### src/rtl/bit_derotator.sv
// Restores a word that was rotated by rot_amt in rotate_dir, one bit position per clock.
// Define DEROT_PARITY_EN to add the par_in input and the registered par_err output.
module bit_derotator #(
  parameter int unsigned WIDTH = 8,
  parameter int unsigned AMT_W = 3
) (
  input  logic             clk,
  input  logic             reset,
  input  logic             in_valid,
  output logic             in_ready,
  input  logic [WIDTH-1:0] data_in,
  input  logic [AMT_W-1:0] rot_amt,
  input  logic             rotate_dir,
  output logic             out_valid,
  input  logic             out_ready,
  output logic [WIDTH-1:0] data_out,
  output logic             busy
`ifdef DEROT_PARITY_EN
  ,
  input  logic             par_in,
  output logic             par_err
`endif
);

  typedef enum logic [1:0] {StIdle, StShift, StHold} state_e;

  state_e           state_q, state_d;
  logic [AMT_W-1:0] cnt_q, cnt_d;
  logic [WIDTH-1:0] work_q, work_d;
  logic             dir_q, dir_d;
  logic             accept;

  assign accept = in_valid && in_ready;

  always_comb begin
    state_d   = state_q;
    cnt_d     = cnt_q;
    work_d    = work_q;
    dir_d     = dir_q;
    in_ready  = 1'b0;
    out_valid = 1'b0;
    unique case (state_q)
      StIdle: begin
        in_ready = !reset;
        if (in_valid && !reset) begin
          work_d  = data_in;
          dir_d   = rotate_dir;
          cnt_d   = rot_amt;
          state_d = (rot_amt == '0) ? StHold : StShift;
        end
      end
      StShift: begin
        // Undo the original rotation: left-rotated words go right, and vice versa.
        if (dir_q) work_d = {work_q[WIDTH-2:0], work_q[WIDTH-1]};
        else       work_d = {work_q[0], work_q[WIDTH-1:1]};
        cnt_d = cnt_q - AMT_W'(1);
        if (cnt_q == AMT_W'(1)) state_d = StHold;
      end
      StHold: begin
        out_valid = 1'b1;
        if (out_ready) state_d = StIdle;
      end
      default: state_d = StIdle;
    endcase
  end

  always_ff @(posedge clk or posedge reset) begin
    if (reset) begin
      state_q <= StIdle;
      cnt_q   <= '0;
      work_q  <= '0;
      dir_q   <= 1'b0;
    end else begin
      state_q <= state_d;
      cnt_q   <= cnt_d;
      work_q  <= work_d;
      dir_q   <= dir_d;
    end
  end

  assign data_out = work_q;
  assign busy     = (state_q != StIdle);

`ifdef DEROT_PARITY_EN
  logic par_err_q;

  always_ff @(posedge clk or posedge reset) begin
    if (reset) begin
      par_err_q <= 1'b0;
    end else if (accept) begin
      par_err_q <= (^data_in) ^ par_in;
    end
  end

  assign par_err = par_err_q;
`endif

endmodule

### config.mk
export PLATFORM = asap7
export DESIGN_NAME = bit_derotator
export DESIGN_NICKNAME = d
export VERILOG_FILES = /design/src/rtl/bit_derotator.sv
export SDC_FILE = /design/constraint.sdc
export NUM_CORES = 1
export LEC_CHECK = 0
export BUFFER_PORTS_ARGS = -buffer_cell BUFx2_ASAP7_75t_R
export CELL_PAD_IN_SITES_DETAIL_PLACEMENT = 1
export CELL_PAD_IN_SITES_GLOBAL_PLACEMENT = 2
export CORE_ASPECT_RATIO = 0.5
export CORE_MARGIN = 1
export CORE_UTILIZATION = 33
export CORNER = BC
export DETAILED_ROUTE_END_ITERATION = 7
export PLACE_DENSITY = 0.86
export SETUP_SLACK_MARGIN = 50.0
export SYNTH_ARGS = -nofsm -noshare
export SYNTH_HDL_FRONTEND = slang
export SYNTH_SLANG_ARGS = --single-unit
### constraint.sdc
# times in ps, capacitances in fF
create_clock -name clk -period 170 [get_ports clk]
set_input_delay 34 -clock clk [delete_from_list [all_inputs] [get_ports clk]]
set_output_delay 34 -clock clk [all_outputs]
set_load 2 [all_outputs]
==> impl_results.md, run 1 <==
* CP Launch Type: flop
* Setup CP Type: flop to primary output
* Status: finished clean
* Max Fclk at 6.14 GHz
* Type of the tightest min-delay check: input pin to asynchronous set/reset pin
* Slew headroom at 88.0%
* Die area at 67.9 µm²
* DR iter-0 viols at 24
* Number of I/O pins at 27
* RSZ-0062 raised after global routing: yes
* Area delta synth->final at 54.6%
* Slew @ Worst Pin at 38.5 ps
* Total global-route track usage at 5.93%
* CTS tree: built
* Synth warn at 1
* Die height at 6.35 µm
* Max cap viols at 0
* Inserted Clock Buffers at 3
* Critical path fanouts, max at 9
* Hold Vio Cnt, Final at 0
* Cell taking the most area after synthesis: DFFASRHQNx1
* Worst-Skew Late Latency at 32 ps
* N_diodes at 0
* DRT Pass-1 Iters at 4
* Layout Skew at 2.43 ps
* Seq/Total Area, Yosys at 42.6%
* ANT nets after route at 0
* Period Utilization, post-route at 95.9%
* Clk buf depth at 2
* Hold Buf Count CTS at 0
* Ys flop type: DFFASRHQNx1
* Final net count at 182
* Cell Rows at 15
* VDD IR max at 8.31 mV
* Wire length on M4 at 28 µm
* Worst-path clk slew at 18 ps
* Dpl hpwl at 208 µm
* Synth cell types at 23
* Ys async rst share at 100%
* Final Hold Slack at 8.37 ps
* Endpoints failing setup at 0
* Starting Density at 35.6%
* Vias at 1175
* CTS root buffer: BUFx2
* CTS sink cnt at 14
* Port bufs at 26
* M2 WL at 116 µm
* Worst EP required at 136 ps
* DR vias/cell at 6.06
* GP Congestion at 0.528
* Largest cells by area after synthesis: DFFASRHQNx1 (43%), OA222x2 (11%), OA21x2 (9.0%), NAND2x1 (7.0%), INVx1 (5.3%)
* Pwr per Cell Area at 55000 mW/mm²
* First-pass GRT wire length at 505 µm
* Core box area at 35.0 µm²
* Arrival time worst endpoint at 129 ps
* Filler cells at 267
* Vias in the first global route at 1130
* Final wirelength at 319 µm
* Setup TNS at 0 ps
* Syn Area/Cell at 0.140 µm²
* Routed wl M3 at 154 µm
* Static leakage at 0.0110 µW
* Min cycle time layout at 163 ps
* Area of the multi-input gates at 6.11 µm²
* DRC at 0
* CP Capture Type: primary output
* H-Tree Depth at 1
* Synth top cells by count: INVx1 (15), DFFASRHQNx1 (14), OA21x2 (11)
* GR Overflow Total at 0
* Top-count cell post-synth: INVx1
* Yosys reg bits at 14
* Max-slew violation count at 0
* Die X-Extent at 10.7 µm
* Register Area at 5.31 µm²
* Cells after Synth at 89
* Share of cells above drive strength 1 at 56.7%
* Pin count of the biggest net entering global routing at 12
* Synth top area share at 42.6%
* Average wire per standard cell at 1.64 µm
* Syn Std Cell Area at 12.5 µm²
power by group:
group	leakage (µW)	switching, µW	internal, µW
logic	0.00919	307	433
registers	0.00170	44.4	213
clock network	0.000130	40.3	24.0
flip-flops by register name, summed over array words and instances, names as in the netlist:
signal / count
dir_q: 1
data_out: 8
cnt_q: 3
state_q: 2
routing by layer:
| layer | track usage (%) | share of wire (%) |
|---|---|---|
| M7 | 0 | 0 |
| M6 | 0 | 0 |
| M5 | 3.16 | 6.0 |
| M4 | 2.32 | 8.8 |
| M3 | 11.4 | 48 |
| M2 | 12.3 | 36 |
final timing paths:
check / endpoint / start / depth (start not counted) / slack, ps
setup reg to reg: state_q[1] / state_q[0] / 6 / 12
min in group clk: cnt_q[0] / rot_amt[0] / 3 / 15
hold / removal: cnt_q[0] / reset / 2 / 8
max in group asynchronous: data_out[4] / reset / 3 / 122
hold reg to reg: cnt_q[1] / cnt_q[1] / 1 / 44
setup / recovery: out_valid / state_q[1] / 3 / 7
through the flow:
stage                     area (µm²)  util [%]  std cells  power [µW]  setup slack (ps)
after floorplan                 13.1         -        102         675              23.5
after global placement          15.7      45.0        158         760              10.7
after detailed placement        15.7      45.0        158         761              7.79
after CTS                       18.4      52.7        185         996              6.90
after global routing            19.3      55.1        194        1100              2.45
final                           19.3      55.1        194        1060              7.04
final cells by class:
cell class | count | area share [%]
inverters | 17 | 4.08
repair buffers | 62 | 27.8
multi-input cells | 54 | 31.7
clock buffers | 3 | 1.13
well taps | 30 | 4.54
flip-flops and latches | 14 | 27.5
tie cells | 14 | 3.18
cell families after synthesis:
kind of cell	count (synthesis)	synth area share (%)
buffers and inverters	21	9.94
and+or+nand+nor	25	18.5
AOI/OAI and AO/OA	28	28.7
other	1	0.351
DFF	14	42.6
layout by cell type (no fill, tap or decap), types with 2 or more instances in the layout:
cell type    instances
BUFx6f               3
AO32x1               2
BUFx2               19
NAND2x2              2
AND3x1               2
AND4x1               3
NOR2x1               4
DFFASRHQNx1         14
AO21x1               2
OR3x2                2
OA21x2              11
TIEHIx1             14
INVx1               15
BUFx3               43
OA222x2              8
NAND2x1              9
what timing repair did:
item / 4_1_cts / 5_1_grt
resized for setup: 16 / 0
pin swaps: 4 / 1
setup buffers: 23 / 9
cloned: 1 / 0
endpoints found under the setup margin: 25 / 25
critical path: stages (launching register included):
cell and delay [ps]:
DFFASRHQNx1 44, BUFx3 23, NOR2x1 12, BUFx2 17
Note: power is estimated with default switching activity, not from simulation.
==> inputs of run 2 (changes only) <==
Settings changed: REMOVE_ABC_BUFFERS set to 1, SLEW_MARGIN set to 20.
==> run 2 against run 1 <==
First-iteration DRC count is 17% higher. Setup slack worse by 1.9 ps. Clock power up 46%. Sequential power about the same. Flip-flop and latch count did not move. Utilization decreased by 1.7 points. Critical path type unchanged. Critical endpoint unchanged.
==> impl_results.md, run 2 (synthesis gave the netlist of run 1 again) <==
* Max-slew violation count at 0 (unchanged)
* Status: finished clean
* Max Fclk at 6.07 GHz (-1.1%)
* Layout Cells excl Fill at 185 (-4.6%)
* Share of cells above drive strength 1 at 56.8% (+0.067 points)
* Type of the tightest min-delay check: input pin to flop
* Average wire per standard cell at 1.76 µm (+6.8%)
* Max reg flops at 8 (unchanged)
* Die area at 67.9 µm² (unchanged)
* Starting Density at 35.6% (unchanged)
* Pwr per Cell Area at 55600 mW/mm² (+1.1%)
* Vias at 1195 (+1.7%)
* WP buf/inv at 2 (unchanged)
* DRT Pass-1 Iters at 2 (-2)
* Final net count at 172 (-5.5%)
* Vias in the first global route at 1152 (+1.9%)
* CTS tree: built
* Number of I/O pins at 27 (unchanged)
* Area delta synth->final at 49.9%
* Arrival time worst endpoint at 131 ps (+2 ps)
* Util after Layout at 53.4% (-1.7 points)
* N_diodes at 0 (unchanged)
* M4 usage at 1.83% (-0.49 points)
* Layout Skew at 1.84 ps (-0.592 ps)
* Hold Vio Cnt, Final at 0 (unchanged)
* Worst-Skew Late Latency at 32 ps (about the same)
* Final wirelength at 325 µm (+1.9%)
* Dpl hpwl at 214 µm (+2.4%)
* CTS sink cnt at 14 (unchanged)
* Sequence of cells on the critical path: BUFx3 -> NOR2x1 -> BUFx2
* Hold Buf Count CTS at 0 (unchanged)
* Core box area at 35.0 µm² (unchanged)
* GR Overflow Total at 0 (unchanged)
* First-pass GRT wire length at 518 µm (+2.6%)
* Total global-route track usage at 6.11% (+0.18 points)
* Routing usage on M3 at 12.5% (+1.1 points)
* CTS root buffer: BUFx2
* Slew @ Worst Pin at 39.9 ps (+1.42 ps)
* Min cycle time layout at 165 ps (+1.88 ps)
* Highest-count cells in the layout ignoring fill and taps: BUFx3 (33), BUFx2 (19), DFFASRHQNx1 (14), TIEHIx1 (14)
* Slowest-stage cell, CP: DFFASRHQNx1
* Worst EP required at 136 ps (about the same)
* GP Congestion at 0.543 (+2.8%)
* Worst-path clk slew at 20 ps (+2 ps)
* DRC at 0 (unchanged)
* Setup WS post-layout at 5.16 ps (-1.88 ps)
* Die height at 6.35 µm (unchanged)
* Placed Cells at 158 (unchanged)
* Gr busiest metal: M3
* DR vias/cell at 6.46 (+6.6%)
* Slew headroom at 87.5% (-0.44 points)
* CP Capture Type: primary output
* Critical Path Max Stage Delay at 45 ps (about the same)
* Commonest non-fill, non-tap cell in the layout: BUFx3
* Cell Rows at 15 (unchanged)
* Pin count of the biggest net entering global routing at 18 (+6)
* Max cap viols at 0 (unchanged)
* Die X-Extent at 10.7 µm (unchanged)
* GR M2 Demand/Resource at 12.4% (+0.17 points)
* CP Launch Type: flop
* Critical path fanouts, max at 9 (unchanged)
* Setup Slack @ Placement at 8.61 ps (+0.818 ps)
* Period Utilization, post-route at 97.0% (+1.1 points)
* RSZ-0062 raised after global routing: yes
* DR iter-0 viols at 28 (+17%)
* Inserted Clock Buffers at 3 (unchanged)
* Total power at 1040 µW (-2.0%)
* H-Tree Depth at 1 (unchanged)
* Clk buf depth at 2 (unchanged)
* CP top delay family: flip-flops
* Static leakage at 0.0107 µW (-3.2%)
* Port bufs at 26 (unchanged)
* Endpoints failing setup at 0 (unchanged)
* ANT nets after route at 0 (unchanged)
* Setup CP Type: flop to primary output
* VDD IR max at 10.1 mV (+21%)
==> run 2: cell count changes in the layout (fill, tap and decap cells not counted) <==
cell,previous run,this run
AND2x2,1,0
BUFx8,0,1
INVx1,15,11
INVx2,1,5
AND2x4,1,2
BUFx3,43,33
==> run 2: cell type report <==
type / count / area (µm²)
clock buffer: 4 / 0.394
fill: 255 / 16.3
inverter: 17 / 0.846
multi-input combinational: 54 / 6.17
sequential: 14 / 5.31
tap: 30 / 0.875
tie: 14 / 0.612
timing repair buffer: 52 / 4.49
==> run 2: worst min-delay path, delay by kind of cell <==
family | cells | cell delay, ps
AOI/OAI and AO/OA | 2 | 14
buffers and inverters | 1 | 12
==> run 2: power by group <==
part / switching (µW) / total [µW] / internal (µW)
clock: 43.9 / 94.1 / 50.2
combinational: 300 / 687 / 386
sequential: 46.9 / 259 / 213
total: 391 / 1040 / 649
==> run 2: layer usage <==
layer  wire length (µm)  up-vias
M1                    -      435
M2                  117      665
M3                  163       68
M4                   21       27
M5                   23        0
M6                    0        0
M7                    0        -
==> run 2: worst paths after layout <==
kind                               endpoint  slack [ps]       start  cells past startpoint
min in group asynchronous          cnt_q[0]          26       reset                      3
worst max register to register   state_q[1]          10  state_q[0]                      6
max in group asynchronous       data_out[4]         130       reset                      3
worst max-delay path              out_valid           5  state_q[1]                      3
worst min register to register     cnt_q[1]          44    cnt_q[1]                      1
worst min-delay path               cnt_q[0]          14  rot_amt[0]                      3
==> run 2: what timing repair did <==
| item | 4_1_cts | 5_1_grt |
|---|---|---|
| gates resized for setup | 19 | 4 |
| pin swaps | 5 | 3 |
| gates cloned | 1 | 0 |
| setup buffers | 18 | 4 |
| endpoints found under the setup margin | 25 | 25 |
==> run 2: stage by stage <==
step / cell area (µm²) / setup TNS [ps] / hold WS (ps)
finish: 18.7 / 0 / 13.9
global placement: 15.7 / 0 / 43.0
floorplan: 12.6 / 0 / 31.2
CTS: 18.2 / 0 / 13.3
detailed placement: 15.7 / 0 / 43.9
global route: 18.7 / -0.478 / 13.3
==> inputs of run 3 (changes only) <==
Settings changed: ABC_AREA set to 1, CORE_UTILIZATION 33 to 35, PLACE_DENSITY 0.86 to 0.87.
==> run 3 against run 2 <==
Maximum frequency decreased by 0.97%. Non-clock buffer count grew 9. Setup slack worse by 1.6 ps. Global-route usage is 0.30 points higher. Largest power group unchanged. Sequential share of layout area is 8.6 points lower. Critical endpoint is now busy.
==> impl_results.md, run 3 <==
* GP Congestion at 0.507 (-6.6%)
* Worst EP required at 136 ps (about the same)
* CP Launch Type: flop
* Setup TNS at 0 ps (unchanged)
* Total power at 1510 µW (+45%)
* Arrival time worst endpoint at 132 ps (+2 ps)
* Setup WS post-layout at 3.55 ps (-1.61 ps)
* Area delta synth->final at 48.7%
* Clk buf depth at 2 (unchanged)
* Synth warn at 1 (unchanged)
* Reg-to-reg startpoint: state_q[1]
* Share of cells above drive strength 1 at 47.4% (-9.3 points)
* Switch share at 50.6% (+13 points)
* Vias in the first global route at 1538 (+34%)
* Synth top area share at 29.4% (-13 points)
* Hold Vio Cnt, Final at 0 (unchanged)
* Highest-count cells in the layout ignoring fill and taps: BUFx3 (35), NAND2x1 (28), AOI21x1 (21)
* CTS root buffer: BUFx2
* Type of the tightest min-delay check: input pin to flop
* Max-slew violation count at 0 (unchanged)
* N_diodes at 0 (unchanged)
* Number of I/O pins at 27 (unchanged)
* Slew headroom at 86.3% (-1.2 points)
* Min cycle time layout at 166 ps (+1.61 ps)
* CTS tree: built
* Vias at 1450 (+21%)
* GR Overflow Total at 0 (unchanged)
* Syn Std Cell Area at 18.1 µm² (+45%)
* P_sw at 765 µW (+96%)
* Max reg flops at 8 (unchanged)
* Yosys reg bits at 14 (unchanged)
* Critical path fanouts, max at 3 (-6)
* First-pass GRT wire length at 697 µm (+35%)
* DRT Pass-1 Iters at 2 (unchanged)
* Port bufs at 26 (unchanged)
* Die height at 7.08 µm (+12%)
* Final net count at 233 (+35%)
* Average wire per standard cell at 1.72 µm (-2.3%)
* Worst-path clk slew at 19 ps (about the same)
* Ys async rst share at 100% (unchanged)
* Max cap viols at 0 (unchanged)
* Cell Rows at 18 (+3)
* Commonest non-fill, non-tap cell in the layout: BUFx3
* Pin count of the biggest net entering global routing at 16 (-2)
* Core box area at 49.1 µm² (+40%)
* Placed Cells at 219 (+39%)
* ANT nets after route at 0 (unchanged)
* Die X-Extent at 12.2 µm (+14%)
* Layout Cells excl Fill at 251 (+36%)
* Die area at 86.0 µm² (+27%)
* Dpl hpwl at 278 µm (+30%)
* Final wirelength at 431 µm (+33%)
* P_int at 747 µW (+15%)
* Status: finished clean
* DRC at 0 (unchanged)
* RSZ-0062 raised after global routing: yes
* Setup CP Type: flop to primary output
* Cells after Synth at 142 (+60%)
* Worst-Skew Late Latency at 33 ps (about the same)
* Sequential share of power at 17.1% (-7.8 points)
* Pwr per Cell Area at 56300 mW/mm² (+1.2%)
* Layout Skew at 2.06 ps (+0.215 ps)
* Period Utilization, post-route at 97.9% (+0.95 points)
* Max Fclk at 6.01 GHz (-0.97%)
* DR iter-0 viols at 20 (-29%)
* CTS sink cnt at 14 (unchanged)
* Synth cell types at 24 (+4.3%)
* Syn Area/Cell at 0.127 µm² (-9.2%)
* CP Capture Type: primary output
* Static leakage at 0.0156 µW (+46%)
* Crit path launch: state_q[1]
* Slew @ Worst Pin at 43.7 ps (+3.80 ps)
* Top-count cell post-synth: NAND2x1
* H-Tree Depth at 1 (unchanged)
* Ys flop type: DFFASRHQNx1
* Largest cells by area after synthesis: DFFASRHQNx1 (29%), NAND2x1 (15%), AOI21x1 (14%), NAND3x1 (9.8%), OAI21x1 (9.0%)
* Inserted Clock Buffers at 3 (unchanged)
* Setup Slack @ Placement at 10.1 ps (+1.47 ps)
* Total global-route track usage at 6.41% (+0.30 points)
* Hold_sp: out_ready
* Cell taking the most area after synthesis: DFFASRHQNx1
* Starting Density at 36.8% (+1.2 points)
* Endpoints failing setup at 0 (unchanged)
* VDD IR max at 13.5 mV (+34%)
* DR vias/cell at 5.78 (-11%)
* Seq/Total Area, Yosys at 29.4% (-13 points)
* Logic gate share of total power at 78.5% (+13 points)
* Hold Buf Count CTS at 0 (unchanged)
* Proportion of power drawn by the clock network at 4.4% (-4.7 points)
* Synth top cells by count: NAND2x1 (30), INVx1 (24), AOI21x1 (21)
* Filler cells at 346 (+36%)
run 3: timing repair:
action	4_1_cts	5_1_grt
resized for setup	38	16
cloned	2	0
endpoints found under the setup margin	25	25
setup buffers	25	2
pin swaps	5	8
run 3: worst max-delay path, cell delays in order, from the launching register on:
cell	delay [ps]
DFFASRHQNx1	49
BUFx3	18
AND2x4	14
INVx2	5
BUFx3	13
run 3: final timing paths:
check                      cells after the start  slack (ps)          end
setup / recovery                               4           4         busy
hold / removal                                 4          16   state_q[1]
setup reg to reg                               8           7  data_out[3]
hold reg to reg                                3          59     cnt_q[2]
max in group asynchronous                      3         135  data_out[0]
min in group asynchronous                      3          20   state_q[1]
run 3: power by group through the flow:
stage / combinational, µW / sequential, µW / clock [µW]
after CTS: 1090 / 258 / 66.1
after global routing: 1240 / 262 / 71.4
after detailed placement: 815 / 260 / 0
after global placement: 808 / 258 / 0
final: 1190 / 258 / 66.8
after floorplan: 613 / 294 / 0
run 3: kinds of logic (layout without fill, tap and decap cells):
logic type             Yosys count  after routing  synth area share (%)
AO/OA/AOI/OAI                   38             38                  24.2
XOR/XNOR                         1              1                 0.889
buffers and inverters           35             95                  12.3
flip-flops                      14             14                  29.4
other                            1             14                 0.242
AND/OR/NAND/NOR                 53             53                  33.0
run 3: layout make-up:
| class | count | area (µm²) | area share [%] |
|---|---|---|---|
| Multi-Input combinational cell | 92 | 11.9 | 44.3 |
| Timing Repair Buffer | 61 | 5.76 | 21.5 |
| Sequential cell | 14 | 5.31 | 19.8 |
| Inverter | 29 | 1.74 | 6.46 |
| Tap cell | 36 | 1.05 | 3.91 |
| Tie cell | 14 | 0.612 | 2.28 |
| Timing Repair inverter | 2 | 0.262 | 0.978 |
| Clock buffer | 3 | 0.219 | 0.815 |
run 3: stage by stage:
step	utilization (%)	hold slack (ps)	area (µm²)
floorplan	-	27.9	17.9
global placement	44.0	52.8	21.6
detailed placement	44.0	53.7	21.6
CTS	51.7	17.3	25.4
global route	54.7	15.2	26.8
finish	54.7	16.1	26.8
run 3: metal layers:
metal	part of all wire, %	track usage [%]	wire [µm]	vias up
M7	0	0	0	-
M1	-	-	-	566
M4	6.7	1.80	29	23
M5	4.9	2.62	21	0
M3	49	13.2	213	63
M2	39	13.7	166	798
M6	0	0	0	0
